**src/rtl/fanin_pkg.sv**
```systemverilog
// Shared types and constants for the 2:1 packet fan-in arbiter.
package fanin_pkg;

  typedef enum logic [1:0] {
    ST_IDLE  = 2'd0,
    ST_LOCK0 = 2'd1,
    ST_LOCK1 = 2'd2
  } state_e;

  localparam int DEF_DATA_W = 64;

  function automatic int cnt_w(input int pkt_max);
    return $clog2(pkt_max + 1);
  endfunction

endpackage

```
**src/rtl/fanin_rr_pick.sv**
```systemverilog
// Combinational grant selection: lock owner only, otherwise single requester or rr_ptr.
module fanin_rr_pick
  import fanin_pkg::*;
(
  input  logic [1:0] req,
  input  logic       rr_ptr,
  input  state_e     state,
  output logic [1:0] grant,
  output logic       sel
);

  always_comb begin
    grant = 2'b00;
    sel   = 1'b0;
    case (state)
      ST_IDLE: begin
        if (req == 2'b11) grant = rr_ptr ? 2'b10 : 2'b01;
        else              grant = req;
      end
      ST_LOCK0: grant = {1'b0, req[0]};
      ST_LOCK1: grant = {req[1], 1'b0};
      default:  grant = 2'b00;
    endcase
    // Mux select follows the lock owner even when it is momentarily idle
    sel = (state == ST_LOCK1) || ((state == ST_IDLE) && grant[1]);
  end

endmodule

```
**src/rtl/fanin_arbiter.sv**
```systemverilog
// 2-to-1 packet-granular fan-in arbiter with a one-entry registered output stage.
// Build option FANIN_FIXED_PRIO_EN: input 0 always wins idle contention.
module fanin_arbiter
  import fanin_pkg::*;
#(
  parameter int DATA_W  = DEF_DATA_W,
  parameter int PKT_MAX = 8
) (
  input  logic              clk,
  input  logic              reset,
  input  logic              in0_valid,
  input  logic [DATA_W-1:0] in0_data,
  input  logic              in0_tail,
  output logic              in0_ready,
  input  logic              in1_valid,
  input  logic [DATA_W-1:0] in1_data,
  input  logic              in1_tail,
  output logic              in1_ready,
  output logic              out_valid,
  output logic [DATA_W-1:0] out_data,
  output logic              out_tail,
  output logic              out_src,
  input  logic              out_ready,
  output logic              lock_err
);

  localparam int CNT_W = cnt_w(PKT_MAX);

  state_e            state, state_nxt;
  logic              rr_ptr;
  logic [1:0]        grant;
  logic              sel;
  logic              can_load;
  logic              accept;
  logic              acc_tail;
  logic [DATA_W-1:0] mux_data;
  logic [CNT_W-1:0]  flit_cnt;

  fanin_rr_pick u_pick (
    .req    ({in1_valid, in0_valid}),
    .rr_ptr (rr_ptr),
    .state  (state),
    .grant  (grant),
    .sel    (sel)
  );

  assign can_load  = !out_valid || out_ready;
  assign in0_ready = !reset && can_load && grant[0];
  assign in1_ready = !reset && can_load && grant[1];
  assign accept    = (in0_valid && in0_ready) || (in1_valid && in1_ready);
  assign acc_tail  = sel ? in1_tail : in0_tail;
  assign mux_data  = sel ? in1_data : in0_data;

  always_comb begin
    state_nxt = state;
    if (accept) begin
      if (acc_tail) state_nxt = ST_IDLE;
      else          state_nxt = sel ? ST_LOCK1 : ST_LOCK0;
    end
  end

  always_ff @(posedge clk) begin
    if (reset) state <= ST_IDLE;
    else       state <= state_nxt;
  end

`ifdef FANIN_FIXED_PRIO_EN
  assign rr_ptr = 1'b0;
`else
  always_ff @(posedge clk) begin
    if (reset)                  rr_ptr <= 1'b0;
    else if (accept && acc_tail) rr_ptr <= ~sel;
  end
`endif

  // Output stage: reload on accept, otherwise empty once drained
  always_ff @(posedge clk) begin
    if (reset) begin
      out_valid <= 1'b0;
      out_data  <= '0;
      out_tail  <= 1'b0;
      out_src   <= 1'b0;
    end else if (accept) begin
      out_valid <= 1'b1;
      out_data  <= mux_data;
      out_tail  <= acc_tail;
      out_src   <= sel;
    end else if (out_ready) begin
      out_valid <= 1'b0;
    end
  end

  // Watchdog: flit_cnt holds flits already accepted in this packet, saturating at PKT_MAX
  always_ff @(posedge clk) begin
    if (reset) begin
      flit_cnt <= '0;
      lock_err <= 1'b0;
    end else if (accept) begin
      if (acc_tail) begin
        flit_cnt <= '0;
      end else if (flit_cnt == CNT_W'(PKT_MAX)) begin
        lock_err <= 1'b1;
      end else begin
        flit_cnt <= flit_cnt + 1'b1;
      end
    end
  end

endmodule

```
**config.mk**
```make
export PLATFORM = asap7
export DESIGN_NAME = fanin_arbiter
export DESIGN_NICKNAME = d
export VERILOG_FILES = /design/src/rtl/fanin_pkg.sv /design/src/rtl/fanin_rr_pick.sv /design/src/rtl/fanin_arbiter.sv
export SDC_FILE = /design/constraint.sdc
export NUM_CORES = 1
export LEC_CHECK = 0
export BUFFER_PORTS_ARGS = -buffer_cell BUFx4_ASAP7_75t_R
export CAP_MARGIN = 10
export CORE_MARGIN = 1
export CORE_UTILIZATION = 30
export CORNER = WC
export DETAILED_ROUTE_END_ITERATION = 6
export PLACE_DENSITY = 0.65
export SYNTH_ARGS = -nofsm -noshare
export SYNTH_HDL_FRONTEND = slang
export SYNTH_HIERARCHICAL = 1
export SYNTH_MINIMUM_KEEP_SIZE = 0
export SYNTH_SLANG_ARGS = --single-unit
```
**constraint.sdc**
```tcl
# times in ps, capacitances in fF
create_clock -name clk -period 570 [get_ports clk]
set_input_delay 28.5 -clock clk [delete_from_list [all_inputs] [get_ports clk]]
set_output_delay 28.5 -clock clk [all_outputs]
set_load 1 [all_outputs]
```
==> results of run 1 <==
## registers in the layout, indices dropped and copies added (netlist names)
register and count:
state 2, flit_cnt 4, rr_ptr 1, out_valid 1, lock_err 1, out_src 1
out_tail 1, out_data 64
## cell usage in the layout (no fill, tap or decap), types with 5 or more instances in the layout
cell type,instances
DFFHQNx1,75
OR3x1,5
NAND2x1,68
BUFx2,8
AND3x1,5
OA211x2,68
AO21x1,70
INVx1,78
AND2x2,68
BUFx4,213
## repair_timing
action / 4_1_cts / 5_1_grt
hold buffers: 6 / 1
hold endpoints to repair: 6 / 1
gates resized for setup: 0 / 0
setup buffers: 0 / 0
## layer usage
layer | share of wire, % | global-route usage (%)
M2 | 40 | 14.3
M4 | 9.1 | 2.74
M5 | 8.8 | 3.68
M6 | 0 | 0
M7 | 0 | 0
M3 | 42 | 11.3
## kinds of logic (layout without fill, tap and decap cells)
kind of cell    count (synthesis)  after routing  share of synthesized area (%)
compound gates                149            149                           24.0
buf+inv                       188            314                           20.4
simple gates                  155            155                           21.4
flops                          75             75                           34.1
## worst max-delay path, stage by stage, from the launching register on
cell and delay (ps):
DFFHQNx1 78, INVx1 28, OR3x1 53, OA211x2 65, BUFx6f 55, NAND2x1 43, OA21x2 53, AND5x1 65
AO21x1 25
## worst max path at each step
stage / start / end / slack, ps
final: state[1] / flit_cnt[2] / 80
after global routing: state[1] / flit_cnt[2] / 61
after CTS: state[1] / flit_cnt[2] / 76
after detailed placement: state[1] / flit_cnt[2] / 80
after global placement: state[1] / flit_cnt[2] / 84
after floorplan: state[1] / flit_cnt[3] / 97
## power groups by stage
stage | combinational (mW) | clock, mW | sequential (mW)
detailed placement | 0.0892 | 0 | 0.145
CTS | 0.0901 | 0.0909 | 0.140
global placement | 0.0890 | 0 | 0.145
global route | 0.0942 | 0.0943 | 0.141
floorplan | 0.0637 | 0 | 0.145
finish | 0.0890 | 0.0878 | 0.140
## cell usage after synthesis (2+ instances only)
master / number / area (sq um)
INVx1: 79 / 3.46
DFFHQNx1: 75 / 21.9
AO21x1: 70 / 6.12
AND2x2: 68 / 5.95
NAND2x1: 68 / 5.95
OA211x2: 68 / 7.93
BUFx3: 56 / 4.90
BUFx2: 40 / 2.92
BUFx6f: 9 / 1.31
AND3x1: 5 / 0.437
OR3x1: 5 / 0.437
OA21x2: 4 / 0.408
NOR2x1: 3 / 0.262
AO32x1: 2 / 0.233
AOI21x1: 2 / 0.233
## stage by stage
step,hold WS [ps],setup slack [ps]
3_3_place_gp,70.9,84.3
4_1_cts,0.0826,76.0
5_1_grt,9.88,61.4
3_5_place_dp,70.6,79.6
2_1_floorplan,45.4,97.1
6_report,19.9,80.0
## cell type report
type                            count  share of cell area, %
Clock inverter                      2                  0.179
Tap cell                          106                   3.79
Multi-Input combinational cell    304                   35.6
Timing Repair Buffer              217                   27.0
Sequential cell                    75                   26.8
Clock buffer                       14                   2.16
Inverter                           81                   4.43
==> out/results.txt, run 1 <==
Cell variety after synth = 28
Grt ovf = 0
Switching pwr = 0.0799 mW
Unrepaired setup endpoints after global routing = false
Worst Hold Class = in -> reg
Maxcap violations = 0
M2 wire length = 582 microns
Worst path arrival time = 561 ps
Reg clk slew, reported paths = 34 ps
# nets final = 823
Leakage power total = 1190 nW
Overall Power = 0.317 mW
Clock Skew = 5.34 ps
Setup_tns = 0 ps
Max Buffers Root-to-Sink = 2
Syn Inst Count = 567
Mapped cell area = 64.1 sq um
Total GRT Usage = 6.46%
Final slew viol count = 0
Syn Nets = 702
Multi-input logic area = 29.1 sq um
Vias per std cell = 5.96
Worst setup path class = reg -> reg
GP Congestion = 0.520
FF-to-FF path depth = 8
# diodes = 0
Combinational share of power = 28.1%
FF-to-FF End = flit_cnt[2]
P&R area growth vs syn = 27.5%
Status = complete, no violations
Total Wirelength = 1460 microns
DR WL M4 = 132 microns
Period utilisation layout = 86.0%
DR WL/cell = 1.82 microns
FF-to-FF setup slack = 80 ps
Via count = 4763
DP HPWL = 1090 microns
Drt pass-1 iters = 3
Die W = 16.6 microns
Crit path required time = 641 ps
PortBufs = 204
Syn Area/Cell = 0.113 sq um
Flip-flop and latch area = 21.9 sq um
DIE AREA = 276 sq um
Peak Freq = 2040 MHz
Initial core utilization = 30.7%
Worst hold stages = 4
Vias in the first global route = 4582
M3 routed WL = 614 microns
CTS tree = built
Maximum vdd drop = 1.38 mV
Number of synthesized register bits = 75
Final Hold Vio Count = 0
Root buffer cell = BUFx4
Die height = 16.6 microns
Crit-path max FO = 67
Sequential area share after synthesis = 34.1%
Reg-to-Reg Start = state[1]
Period minus WS final = 490 ps
Pint = 0.236 mW
IO Pins = 205
Most used DFF post-synth = DFFHQNx1
Actual slew at the worst max-slew pin = 148 ps
DRC Markers = 0
Pwr dens = 3890 nW/um^2
Synth Warn # = 33
Startpoint types = flop
Seq pwr share = 44.3%
Final core occ = 39.1%
Endpoints failing setup = 0
Slew HR = 53.7%
CTS Buf Count = 9
Endpoint, Worst Hold = flit_cnt[2]
Share of post-route cells with drive strength above 1 = 54.5%
Cells after DPL = 776
Core area = 209 sq um
Clock sink count = 75
Switch share = 25.2%
Finished Layout Cells = 799
First-pass GRT wire length = 2300 microns
DRT iter0 DRCs = 45
Hold_sp = reset
CP Capture Type = flop
Fraction of registers with async set/reset = 0%
Post-Place Cell Area = 79.2 sq um
Clock share of power = 27.7%
Clock Latency Late Sink = 91 ps
Rows = 53
Post-DRT Antenna Nets = 0
Largest net degree at the start of global routing = 68
FILL cells = 1064
Final Instance Area = 81.6 sq um
Max H-tree Level = 3
Power figures use the tool's default switching activity.
==> run 2: changes to the inputs <==
--- a/config.mk
+++ b/config.mk
@@ -5,13 +5,13 @@
 export SDC_FILE = /design/constraint.sdc
 export NUM_CORES = 1
 export LEC_CHECK = 0
-export BUFFER_PORTS_ARGS = -buffer_cell BUFx4_ASAP7_75t_R
 export CAP_MARGIN = 10
 export CORE_MARGIN = 1
 export CORE_UTILIZATION = 30
 export CORNER = WC
 export DETAILED_ROUTE_END_ITERATION = 6
-export PLACE_DENSITY = 0.65
+export DONT_BUFFER_PORTS = 1
+export PLACE_DENSITY = 0.56
 export SYNTH_ARGS = -nofsm -noshare
 export SYNTH_HDL_FRONTEND = slang
 export SYNTH_HIERARCHICAL = 1
==> run 2 against run 1 <==
  * Worst hold slack lost 12 ps
  * Clock power grew 15%
  * Setup slack lost 19 ps
  * Non-clock buffer count shrank 83
  * Largest power group unchanged
  * Routed wire length grew 1.9%
==> out/results.txt, run 2 (synthesis results as in run 1) <==
Status = complete, no violations
Die W = 16.6 microns
FF-to-FF setup slack = 61 ps
DRC Markers = 0
Maxcap violations = 0
Startpoint types = flop
First-pass GRT wire length = 2160 microns
Crit-path max FO = 34
Total Wirelength = 1490 microns
CTS Buf Count = 9
Dpl ws = 93.3 ps
Initial core utilization = 30.7%
Max H-tree Level = 3
Vias per std cell = 6.56
Period utilisation layout = 89.4%
Max reg flops = 64
Pwr dens = 4430 nW/um^2
Peak Freq = 1960 MHz
# nets final = 740
Leakage power total = 869 nW
Commonest non-fill, non-tap cells in the layout = BUFx2, INVx1, DFFHQNx1
Endpoints failing setup = 0
Clock Skew = 5.69 ps
Worst path arrival time = 598 ps
Finished Layout Cells = 716
Unrepaired setup endpoints after global routing = false
Commonest non-fill, non-tap cell in the layout = BUFx2
Grt ovf = 0
Most flop-heavy register = out_data
CTS tree = built
Final core occ = 33.5%
Largest net degree at the start of global routing = 66
FF-to-FF path depth = 8
Total GRT Usage = 6.09%
Rows = 53
Slew HR = 36.2%
Clock sink count = 75
Worst hold stages = 3
Core area = 209 sq um
Worst setup path class = reg -> reg
Post-DRT Antenna Nets = 0
Largest regs = out_data: 64 flops, flit_cnt: 4 flops, state: 2 flops
Number of setup buffers added after CTS = 0
Crit path required time = 658 ps
Maximum vdd drop = 1.11 mV
DRT iter0 DRCs = 101
# resized after CTS = 0
Final slew viol count = 0
Drt pass-1 iters = 3
P&R area growth vs syn = 9.20%
Actual slew at the worst max-slew pin = 204 ps
CP Capture Type = flop
Clock Latency Late Sink = 92 ps
DR WL/cell = 2.08 microns
IO Pins = 205
Root buffer cell = BUFx4
Final Hold Vio Count = 0
GP Congestion = 0.535
DP HPWL = 999 microns
Share of post-route cells with drive strength above 1 = 48.4%
PortBufs = 0
Via count = 4700
Cells after DPL = 575
Vias in the first global route = 4414
Reg clk slew, reported paths = 36 ps
Max Buffers Root-to-Sink = 2
DIE AREA = 276 sq um
# diodes = 0
Worst Hold Class = in -> reg
Period minus WS final = 509 ps
Setup ws final = 60.6 ps
Die height = 16.6 microns
Setup_tns = 0 ps
Overall Power = 0.310 mW
==> run 2: changes by cell type in the layout (fill, tap and decap cells not counted) <==
| cell | previous run | this run |
|---|---|---|
| BUFx5 | 0 | 1 |
| BUFx24 | 0 | 1 |
| INVx3 | 4 | 3 |
| BUFx6f | 4 | 3 |
| BUFx4f | 2 | 1 |
| BUFx4 | 213 | 9 |
| BUFx2 | 8 | 130 |
==> run 2: layer usage <==
| metal | up-vias | wire [microns] | GRT usage, % |
|---|---|---|---|
| M4 | 126 | 172 | 3.21 |
| M3 | 361 | 625 | 10.2 |
| M6 | 0 | 0 | 0 |
| M2 | 2376 | 567 | 13.5 |
| M1 | 1835 | - | - |
| M7 | - | 0 | 0 |
| M5 | 2 | 120 | 3.34 |
==> run 2: cell type report <==
class	instances	area (sq um)
fillers	935	139
multi-input cells	304	29.1
flip-flops and latches	75	21.9
repair buffers	134	10.0
inverters	81	3.62
well taps	106	3.09
clock buffers	15	2.16
clock inverters	1	0.0729
==> run 2: timing repair <==
item	4_1_cts	5_1_grt
hold endpoints to repair	72	36
hold buffers	79	46
setup endpoints to repair	0	0
==> run 2: final timing paths <==
| path | endpoint | from |
|---|---|---|
| setup / recovery | out_data[39] | state[1] |
| hold / removal | out_data[61] | in1_data[61] |
| setup reg to reg | out_data[39] | state[1] |
| hold reg to reg | out_tail | out_tail |
==> run 2: worst max-delay path: stages, from the launching register on <==
cell and delay [ps]:
DFFHQNx1 79, INVx1 30, OR3x1 53, OA211x2 91
BUFx3 73, AND2x2 55, AO21x1 33, BUFx2 28
OA211x2 46
==> run 2: metrics by stage <==
step	cell area, sq um	hold slack, ps
finish	69.9	7.59
global route	69.9	-0.130
CTS	66.6	0.606
detailed placement	58.6	22.0
global placement	58.6	21.6
floorplan	64.0	45.4
==> run 2: where the power goes <==
part           internal, mW  total (mW)  leakage [nW]  switching [mW]
combinational        0.0375      0.0679           627          0.0297
sequential            0.134       0.141           201         0.00599
clock                0.0575       0.101          41.4          0.0438
